`src/rtl/bcd_scan_display.sv`:
```
// Samples a binary count once per display frame, converts it to BCD with a
// sequential double-dabble FSM and scans the digits onto a common-anode 7-segment display.
module bcd_scan_display #(
    parameter int N           = 4,
    parameter int DIGITS      = 4,
    parameter int REFRESH_DIV = 100000
) (
    input  logic              clk,
    input  logic              rst,
    input  logic [N-1:0]      count_in,
    output logic [DIGITS-1:0] an,
    output logic [6:0]        seg,
    output logic              frame_tick,
    output logic              busy
);
    localparam int PW = (REFRESH_DIV > 1) ? $clog2(REFRESH_DIV) : 1;
    localparam int IW = (DIGITS > 1) ? $clog2(DIGITS) : 1;
    localparam int CW = $clog2(N + 1);
    localparam int BW = 4 * DIGITS;
    localparam logic [DIGITS-1:0] AN_ONE = DIGITS'(1);

    typedef enum logic [1:0] {IDLE, CONVERT, COMMIT} state_t;

    state_t                   state, state_next;
    logic [PW-1:0]            pre;
    logic [IW-1:0]            idx;
    logic                     digit_tick;
    logic [CW-1:0]            step;
    logic [N-1:0]             shreg;
    logic [BW-1:0]            bcd, bcd_adj;
    logic [DIGITS-1:0][3:0]   disp;
    logic [DIGITS-1:0]        blank;
    logic                     upper_zero;

    function automatic logic [6:0] encode(input logic [3:0] v);
        case (v)
            4'd0:    return 7'b1000000;
            4'd1:    return 7'b1111001;
            4'd2:    return 7'b0100100;
            4'd3:    return 7'b0110000;
            4'd4:    return 7'b0011001;
            4'd5:    return 7'b0010010;
            4'd6:    return 7'b0000010;
            4'd7:    return 7'b1111000;
            4'd8:    return 7'b0000000;
            4'd9:    return 7'b0010000;
            default: return 7'b0111111;
        endcase
    endfunction

    assign digit_tick = (pre == PW'(REFRESH_DIV - 1));
    assign frame_tick = digit_tick && (idx == IW'(DIGITS - 1));

    // NOTE: sequential state uses non-blocking assignments so every register samples pre-edge values.
    always_ff @(posedge clk or posedge rst) begin
        if (rst) begin
            pre <= '0;
            idx <= '0;
        end else if (digit_tick) begin
            pre <= '0;
            idx <= (idx == IW'(DIGITS - 1)) ? '0 : idx + 1'b1;
        end else begin
            pre <= pre + 1'b1;
        end
    end

    always_ff @(posedge clk or posedge rst) begin
        if (rst) state <= IDLE;
        else     state <= state_next;
    end

    // NOTE: combinational blocks assign a default first so no path leaves a latch behind.
    always_comb begin
        state_next = state;
        case (state)
            IDLE:    if (frame_tick) state_next = CONVERT;
            CONVERT: if (step == CW'(N - 1)) state_next = COMMIT;
            COMMIT:  state_next = IDLE;
            default: state_next = IDLE;
        endcase
    end

    always_comb begin
        busy = (state != IDLE);
    end

    always_comb begin
        bcd_adj = bcd;
        for (int d = 0; d < DIGITS; d++) begin
            if (bcd[4*d +: 4] >= 4'd5) bcd_adj[4*d +: 4] = bcd[4*d +: 4] + 4'd3;
        end
    end

    // NOTE: disp is a small register bank, so it is reset with the rest; a RAM would not be.
    always_ff @(posedge clk or posedge rst) begin
        if (rst) begin
            shreg <= '0;
            bcd   <= '0;
            step  <= '0;
            disp  <= '0;
        end else begin
            case (state)
                IDLE: if (frame_tick) begin
                    shreg <= count_in;
                    bcd   <= '0;
                    step  <= '0;
                end
                CONVERT: begin
                    bcd   <= {bcd_adj[BW-2:0], shreg[N-1]};
                    shreg <= shreg << 1;
                    step  <= step + 1'b1;
                end
                COMMIT:  disp <= bcd;
                default: ;
            endcase
        end
    end

    // A digit is blank only when it and every more significant digit are zero.
    always_comb begin
        blank      = '0;
        upper_zero = 1'b1;
        for (int k = DIGITS - 1; k >= 1; k--) begin
            upper_zero = upper_zero && (disp[k] == 4'd0);
            blank[k]   = upper_zero;
        end
    end

    always_ff @(posedge clk or posedge rst) begin
        if (rst) begin
            an  <= '1;
            seg <= 7'b1111111;
        end else begin
            an  <= ~(AN_ONE << idx);
            seg <= blank[idx] ? 7'b1111111 : encode(disp[idx]);
        end
    end
endmodule

```
`config.mk`:
```
export PLATFORM = asap7
export DESIGN_NAME = bcd_scan_display
export DESIGN_NICKNAME = d
export VERILOG_FILES = /design/src/rtl/bcd_scan_display.sv
export SDC_FILE = /design/constraint.sdc
export NUM_CORES = 1
export LEC_CHECK = 0
export CAP_MARGIN = 20
export CORE_ASPECT_RATIO = 1.25
export CORE_MARGIN = 1
export CORE_UTILIZATION = 40
export CORNER = BC
export DETAILED_ROUTE_END_ITERATION = 16
export DONT_BUFFER_PORTS = 1
export PLACE_DENSITY = 0.61
export SLEW_MARGIN = 20
export SYNTH_ARGS = -nofsm -noshare
export SYNTH_HDL_FRONTEND = slang
export SYNTH_SLANG_ARGS = --single-unit
```
`constraint.sdc`:
```
# times in ps, capacitances in fF
create_clock -name clk -period 430 [get_ports clk]
set_clock_uncertainty 20 [all_clocks]
set_input_delay 86 -clock clk [delete_from_list [all_inputs] [get_ports clk]]
set_output_delay 86 -clock clk [all_outputs]
set_load 1 [all_outputs]
```
==> summary.log, run 1 <==
INFO  timing         setup_ws=85.1ps
INFO  floorplan      placementRows=47
INFO  cts            holdBufCountCts=0
INFO  cts            cts.clk_slew.worst_paths=16ps
INFO  synth          synthesized_flop_and_latch_total=71
INFO  timing         setup-violations-final=0
INFO  synth          syn-mean-instance-area=0.148µm²
INFO  route          drt_pre_antenna_iters=3
INFO  route          via_density_per_instance=6.33
INFO  power          vdd_drop_max=2500µV
INFO  synth          syn_area=54.2µm²
INFO  global_route   global_route.overflow_total=0
INFO  layout         finish.instance_area=60.4µm²
INFO  synth          synth_top_flop_cell=DFFASRHQNx1_ASAP7_75t_R
INFO  timing         achievable-frequency=2900MHz
INFO  synth          synthCells=366
INFO  route          drtIter0Drc=131
INFO  synth          synth_top_cell_area_share=49.7%
INFO  timing         holdWs=16.1ps
INFO  route          drt.antenna.violating_nets=0
INFO  cts            clock-sinks=71
INFO  cts            htree_num_levels=3
INFO  place          place_area=58.7µm²
INFO  layout         drive_above_1_share=20.3%
INFO  flow_run       max-cap-violations=0
INFO  status         status=complete, no violations
INFO  synth          synth.top_cells.by_count=DFFASRHQNx1_ASAP7_75t_R, INVx1_ASAP7_75t_R, NAND2x1_ASAP7_75t_R
INFO  worst_setup_path crit_path_max_fanout=8
INFO  route          routedWlPerCell=1.70µm
INFO  place          dp_slack=136ps
INFO  power          static-leakage-power=29.5nW
INFO  global_route   grt_util_m2=13.8%
INFO  synth          synth_area_leader_cell=DFFASRHQNx1_ASAP7_75t_R
INFO  floorplan      chipWidth=12.4µm
INFO  cts            clock_tree.root_cell=BUFx4_ASAP7_75t_R
INFO  global_route   globalRouteTotalUtil=6.18%
INFO  route          via_count=3342
INFO  place          dp.final_hpwl=643µm
INFO  floorplan      die_height=15.0µm
INFO  timing         crit_share_post_route=80.2%
INFO  cts            cts_setup_buffers=0
INFO  layout         fillers=677
INFO  synth          synth_async_sr_flop_share=100%
INFO  timing         period_minus_slack=345ps
INFO  route          route.detailed.drc=0
INFO  floorplan      core_region_area=132µm²
INFO  floorplan      num_io_pins=19
INFO  synth          yosys_warnings=1
INFO  worst_setup_path arrival_time_reported_for_the_critical_path_endpoint=239ps
INFO  place          io_buffer_count=0
INFO  cts            clock_latency=47ps
INFO  global_route   most_used_routing_layer_in_global_routing=M2
INFO  global_route   grt_start_max_net_pins=54
INFO  cts            clock_path_buffers=2
INFO  global_route   first_global_vias=3064
INFO  worst_setup_path setup.worst_path.end_class=primary output
INFO  cts            cts_tree=done
INFO  layout         antenna_cells_inserted=0
INFO  synth          synth_top_cells_by_area=DFFASRHQNx1_ASAP7_75t_R, NAND2x1_ASAP7_75t_R, AO21x1_ASAP7_75t_R
INFO  floorplan      initial_core_util=41.2%
INFO  worst_setup_path start_kind=flop
INFO  cts            cts-resized-gates=0
INFO  timing         transition_time_at_the_pin_with_the_least_slew_margin=131ps
INFO  timing         hold_viol_final=0
INFO  worst_setup_path critPathKind=flop to primary output
INFO  power          p_total=0.000331W
INFO  floorplan      fp.dieArea=186µm²
INFO  global_route   m4_usage=1.82%
INFO  global_route   globalRoutem3Util=12.4%
INFO  power          power_per_cell_area=5490mW/mm²
INFO  synth          share_of_synthesized_area_occupied_by_flip_flops_and_latches=49.7%
INFO  timing         worst_slew_margin_rel=59.0%
INFO  synth          synth_cell_types=31
INFO  cts            tritoncts.num_buffers=9
INFO  hold_path      hp-class=input pin to asynchronous set/reset pin
INFO  timing         unrepaired_setup_endpoints_after_global_routing=false
INFO  route          wl=899µm
INFO  layout         layout-area-overhead-vs-synth=11.5%
INFO  timing         totalNegativeSetupSlack=0ps
INFO  timing         final_number_of_max_transition_violations=0
INFO  synth          synth.most_common_cell=DFFASRHQNx1_ASAP7_75t_R
INFO  place          gpl_congestion=0.539
INFO  worst_setup_path critPathRequiredTime=324ps
INFO  layout         fin_nets=436
INFO  global_route   global_route_wire_length_before_repair=1.47mm
## cell usage in the layout (no fill, tap or decap), types with 9 or more instances in the layout
cell / n
DFFASRHQNx1_ASAP7_75t_R: 71
TIEHIx1_ASAP7_75t_R: 71
INVx1_ASAP7_75t_R: 47
NAND2x1_ASAP7_75t_R: 33
AO21x1_ASAP7_75t_R: 26
NOR2x1_ASAP7_75t_R: 17
OR3x1_ASAP7_75t_R: 16
OA21x2_ASAP7_75t_R: 16
OA211x2_ASAP7_75t_R: 15
AND3x1_ASAP7_75t_R: 14
XNOR2x2_ASAP7_75t_R: 11
OAI21x1_ASAP7_75t_R: 10
OR2x2_ASAP7_75t_R: 10
AOI21x1_ASAP7_75t_R: 9
AND2x2_ASAP7_75t_R: 9
AO32x1_ASAP7_75t_R: 9
BUFx4_ASAP7_75t_R: 9
## per-layer routing
layer | wire, µm | vias to the layer above
M5 | 24 | 0
M1 | - | 1288
M7 | 0 | -
M2 | 355 | 1907
M6 | 0 | 0
M3 | 464 | 122
M4 | 54 | 25
## worst max-delay path: stages (launching register included)
cell and delay (ps):
DFFASRHQNx1_ASAP7_75t_R 55, OR5x1_ASAP7_75t_R 46, OR4x1_ASAP7_75t_R 35, OR3x1_ASAP7_75t_R 40, NOR2x1_ASAP7_75t_R 14
## layout make-up
class	count	area (µm²)	area share, %
clock buffer	13	1.57	2.61
inverter	48	2.11	3.50
tie	71	3.11	5.14
sequential	71	26.9	44.6
clock inverter	2	0.160	0.266
timing repair buffer	1	0.0875	0.145
multi-input combinational	228	23.7	39.2
tap	94	2.74	4.54
## worst paths after layout
kind                                 startpoint                    to  slack [ps]  cells after the start
max                            pre[0]$_DFF_PP0_            frame_tick          85                      4
min                                         rst     pre[11]$_DFF_PP0_          16                      1
max reg2reg                state[0]$_DFFE_PP0P_    bcd[5]$_DFFE_PP0P_         150                      4
min reg2reg                    pre[0]$_DFF_PP0_      pre[0]$_DFF_PP0_          20                      0
max in group asynchronous                   rst  shreg[0]$_DFFE_PP0P_         278                      2
min in group clk               pre[0]$_DFF_PP0_      pre[0]$_DFF_PP0_          20                      0
## registers in the layout (all words and copies together) (netlist names)
name   count
idx        2
pre       17
bcd       16
state      2
disp      16
seg        7
an         4
step       3
shreg      4
## per-stage QoR
stage	utilization [%]	instances
finish	45.9	528
floorplan	-	436
global placement	44.6	513
CTS	45.9	528
global route	45.9	528
detailed placement	44.6	513
## power breakdown
group          internal (W)  leakage, nW  switching (W)   total, W
combinational   0.000000332         20.8      0.0000108  0.0000111
clock             0.0000917         1.38      0.0000861   0.000178
sequential         0.000142         7.31              0   0.000142
total              0.000235         29.5      0.0000969   0.000331
## cells by family after synthesis
logic type | after synthesis | share of synthesized area, %
flops | 71 | 49.7
xor+xnor | 16 | 4.74
other cells | 1 | 0.0808
fa+ha+maj | 1 | 0.242
simple gates | 119 | 20.4
buf+inv | 66 | 6.46
compound gates | 92 | 18.3
Power figures use the tool's default switching activity.
==> inputs of run 2 (changes only) <==
==> constraint.sdc (replaced) <==
# times in ps, capacitances in fF
create_clock -name clk -period 340 [get_ports clk]
set_clock_uncertainty 20 [all_clocks]
set_input_delay 68 -clock clk [delete_from_list [all_inputs] [get_ports clk]]
set_output_delay 68 -clock clk [all_outputs]
set_load 1 [all_outputs]
==> summary.log, run 2 (synthesis gave the netlist of run 1 again) <==
INFO  status         status=complete, no violations
INFO  cts            tritoncts.num_buffers=9 [unchanged]
INFO  floorplan      die_height=15.0µm [unchanged]
INFO  cts            cts.clk_slew.worst_paths=16ps [about the same]
INFO  timing         setup-violations-final=0 [unchanged]
INFO  layout         drive_above_1_share=20.5% [+0.18 points]
INFO  cts            cts-resized-gates=0 [unchanged]
INFO  cts            clock_path_buffers=2 [unchanged]
INFO  layout         layoutNonFillerInstCount=529 [+0.19%]
INFO  layout         largestRegisters=pre x17, bcd x16, disp x16
INFO  route          total_m3_wirelength_after_detailed_routing=457µm [-1.5%]
INFO  place          io_buffer_count=0 [unchanged]
INFO  route          via_density_per_instance=6.30 [-0.52%]
INFO  global_route   global_route.overflow_total=0 [unchanged]
INFO  worst_setup_path rrSetupSlack=69ps [-82 ps]
INFO  cts            clock_tree.root_cell=BUFx4_ASAP7_75t_R
INFO  place          place_area=58.9µm² [+0.40%]
INFO  route          m4_wl_post_dr=46µm [-15%]
INFO  route          drt_pre_antenna_iters=3 [unchanged]
INFO  global_route   grt_start_max_net_pins=43 [-20%]
INFO  worst_setup_path crit_path_max_fanout=8 [unchanged]
INFO  layout         mostFrequentLayoutCells=DFFASRHQNx1_ASAP7_75t_R, TIEHIx1_ASAP7_75t_R, INVx1_ASAP7_75t_R, NAND2x1_ASAP7_75t_R, AO21x1_ASAP7_75t_R
INFO  hold_path      hold_end=shreg[0]$_DFFE_PP0P_
INFO  hold_path      hold_path_depth=3
INFO  power          power_frac_clock=52.7% [-1.0 points]
INFO  floorplan      fp.dieArea=186µm² [unchanged]
INFO  power          power_per_cell_area=6790mW/mm² [+24%]
INFO  route          routedWlPerCell=1.65µm [-2.9%]
INFO  floorplan      initial_core_util=41.2% [unchanged]
INFO  timing         setup_ws=14.1ps [-71.0 ps]
INFO  worst_setup_path r2r-end=bcd[14]$_DFFE_PP0P_
INFO  layout         layout-area-overhead-vs-synth=11.8%
INFO  worst_setup_path length_in_cells_of_the_worst_reg_to_reg_path=5 [+1]
INFO  layout         antenna_cells_inserted=0 [unchanged]
INFO  route          drt-m2-wl=347µm [-2.3%]
INFO  cts            cts_tree=done
INFO  place          dp.final_hpwl=635µm [-1.2%]
INFO  layout         top_register=pre
INFO  layout         fin_nets=438 [+0.46%]
INFO  cts            clock_latency=46ps [about the same]
INFO  worst_setup_path r2r-start=pre[0]$_DFF_PP0_
INFO  route          wl=875µm [-2.7%]
INFO  timing         crit_share_post_route=95.9%
INFO  worst_setup_path arrival_time_reported_for_the_critical_path_endpoint=238ps [about the same]
INFO  power          power_switching=0.000114W [+17%]
INFO  power          static-leakage-power=29.8nW [+1.0%]
INFO  timing         hold_viol_final=0 [unchanged]
INFO  floorplan      num_io_pins=19 [unchanged]
INFO  cts            holdBufCountCts=0 [unchanged]
INFO  layout         largest_register_ff_count=17 [unchanged]
INFO  route          drt.antenna.violating_nets=0 [unchanged]
INFO  global_route   global_route_wire_length_before_repair=1.47mm [-0.54%]
INFO  place          gpl_congestion=0.527 [-2.3%]
INFO  route          route.detailed.drc=0 [unchanged]
INFO  timing         holdWs=11.7ps [-4.35 ps]
INFO  timing         totalNegativeSetupSlack=0ps [unchanged]
INFO  global_route   first_global_vias=3099 [+1.1%]
INFO  timing         achievable-frequency=3070MHz
INFO  power          internal_power=0.000298W [+27%]
INFO  layout         fillers=688 [+1.6%]
INFO  power          power_frac_comb=3.5% [about the same]
INFO  floorplan      placementRows=47 [unchanged]
INFO  timing         unrepaired_setup_endpoints_after_global_routing=false
INFO  timing         worst_slew_margin_rel=52.4% [-6.6 points]
INFO  cts            cts_setup_buffers=0 [unchanged]
INFO  floorplan      core_region_area=132µm² [unchanged]
INFO  timing         period_minus_slack=326ps
INFO  worst_setup_path critPathRequiredTime=252ps [-72 ps]
INFO  power          swShare=27.7% [-1.6 points]
INFO  cts            clock-sinks=71 [unchanged]
INFO  route          drtIter0Drc=122 [-6.9%]
INFO  timing         transition_time_at_the_pin_with_the_least_slew_margin=152ps [+21.2 ps]
INFO  power          share_seq_of_total_power=43.8% [+0.8 points]
INFO  floorplan      chipWidth=12.4µm [unchanged]
INFO  layout         finish.instance_area=60.5µm² [+0.24%]
INFO  route          via_count=3331 [-0.33%]
INFO  cts            htree_num_levels=3 [unchanged]
INFO  flow_run       max-cap-violations=0 [unchanged]
INFO  worst_setup_path setup.worst_path.end_class=primary output
INFO  place          dp_cells=515 [+0.39%]
INFO  hold_path      beginning_of_the_worst_hold_path=count_in[0]
INFO  timing         final_number_of_max_transition_violations=0 [unchanged]
INFO  worst_setup_path critPathKind=flop to primary output
INFO  place          dp_slack=64.2ps [-71.5 ps]
INFO  worst_setup_path start_kind=flop
INFO  global_route   globalRouteTotalUtil=6.02% [-0.16 points]
INFO  hold_path      hp-class=input pin to flop
INFO  power          vdd_drop_max=2900µV [+16%]
-- run 2: changes by cell type in the layout (fill, tap and decap cells not counted) --
| cell | previous run | this run |
|---|---|---|
| BUFx3_ASAP7_75t_R | 1 | 2 |
| BUFx6f_ASAP7_75t_R | 0 | 1 |
| INVx4_ASAP7_75t_R | 1 | 0 |
| BUFx2_ASAP7_75t_R | 1 | 2 |
| INVx3_ASAP7_75t_R | 1 | 0 |
-- run 2: final cells by class --
class	instances	area, µm²	area share (%)
clock buffer	14	1.65	2.72
inverter	48	2.11	3.49
multi-input combinational	228	23.7	39.1
sequential	71	26.9	44.5
tap	94	2.74	4.53
tie	71	3.11	5.13
timing repair buffer	3	0.321	0.530
-- run 2: worst max path at each step --
| stage | from | end | slack [ps] | cells after the start |
|---|---|---|---|---|
| 2_1_floorplan | rst | an[0]$_DFF_PP1_ | 53 | 1 |
| 3_3_place_gp | pre[0]$_DFF_PP0_ | frame_tick | 66 | 4 |
| 3_5_place_dp | pre[0]$_DFF_PP0_ | frame_tick | 64 | 4 |
| 4_1_cts | pre[0]$_DFF_PP0_ | frame_tick | 13 | 4 |
| 5_1_grt | pre[0]$_DFF_PP0_ | frame_tick | 5 | 4 |
| 6_report | pre[0]$_DFF_PP0_ | frame_tick | 14 | 4 |
-- run 2: per-layer routing --
layer	vias to the layer above	part of all wire, %	track usage [%]
M6	0	0	0
M2	1907	40	13.7
M4	22	5.3	1.19
M3	111	52	12.4
M7	-	0	0
M1	1291	-	-
M5	0	2.7	2.16
-- run 2: power groups by stage --
stage	clock (W)	sequential (W)	combinational (W)
5_1_grt	0.000228	0.000180	0.0000158
2_1_floorplan	0	0.000186	0.0000123
3_5_place_dp	0	0.000185	0.0000142
3_3_place_gp	0	0.000185	0.0000141
4_1_cts	0.000220	0.000180	0.0000142
6_report	0.000217	0.000180	0.0000144
-- run 2: critical path: stages (launching register included) --
cell and delay (ps):
DFFASRHQNx1_ASAP7_75t_R 55, OR5x1_ASAP7_75t_R 46, OR4x1_ASAP7_75t_R 36, OR3x1_ASAP7_75t_R 40
NOR2x1_ASAP7_75t_R 14
-- run 2: metrics by stage --
step                      total power, W  utilization, %
after global routing            0.000424            46.0
after global placement          0.000200            44.8
after detailed placement        0.000200            44.8
after CTS                       0.000415            46.0
after floorplan                 0.000198               -
final                           0.000411            46.0
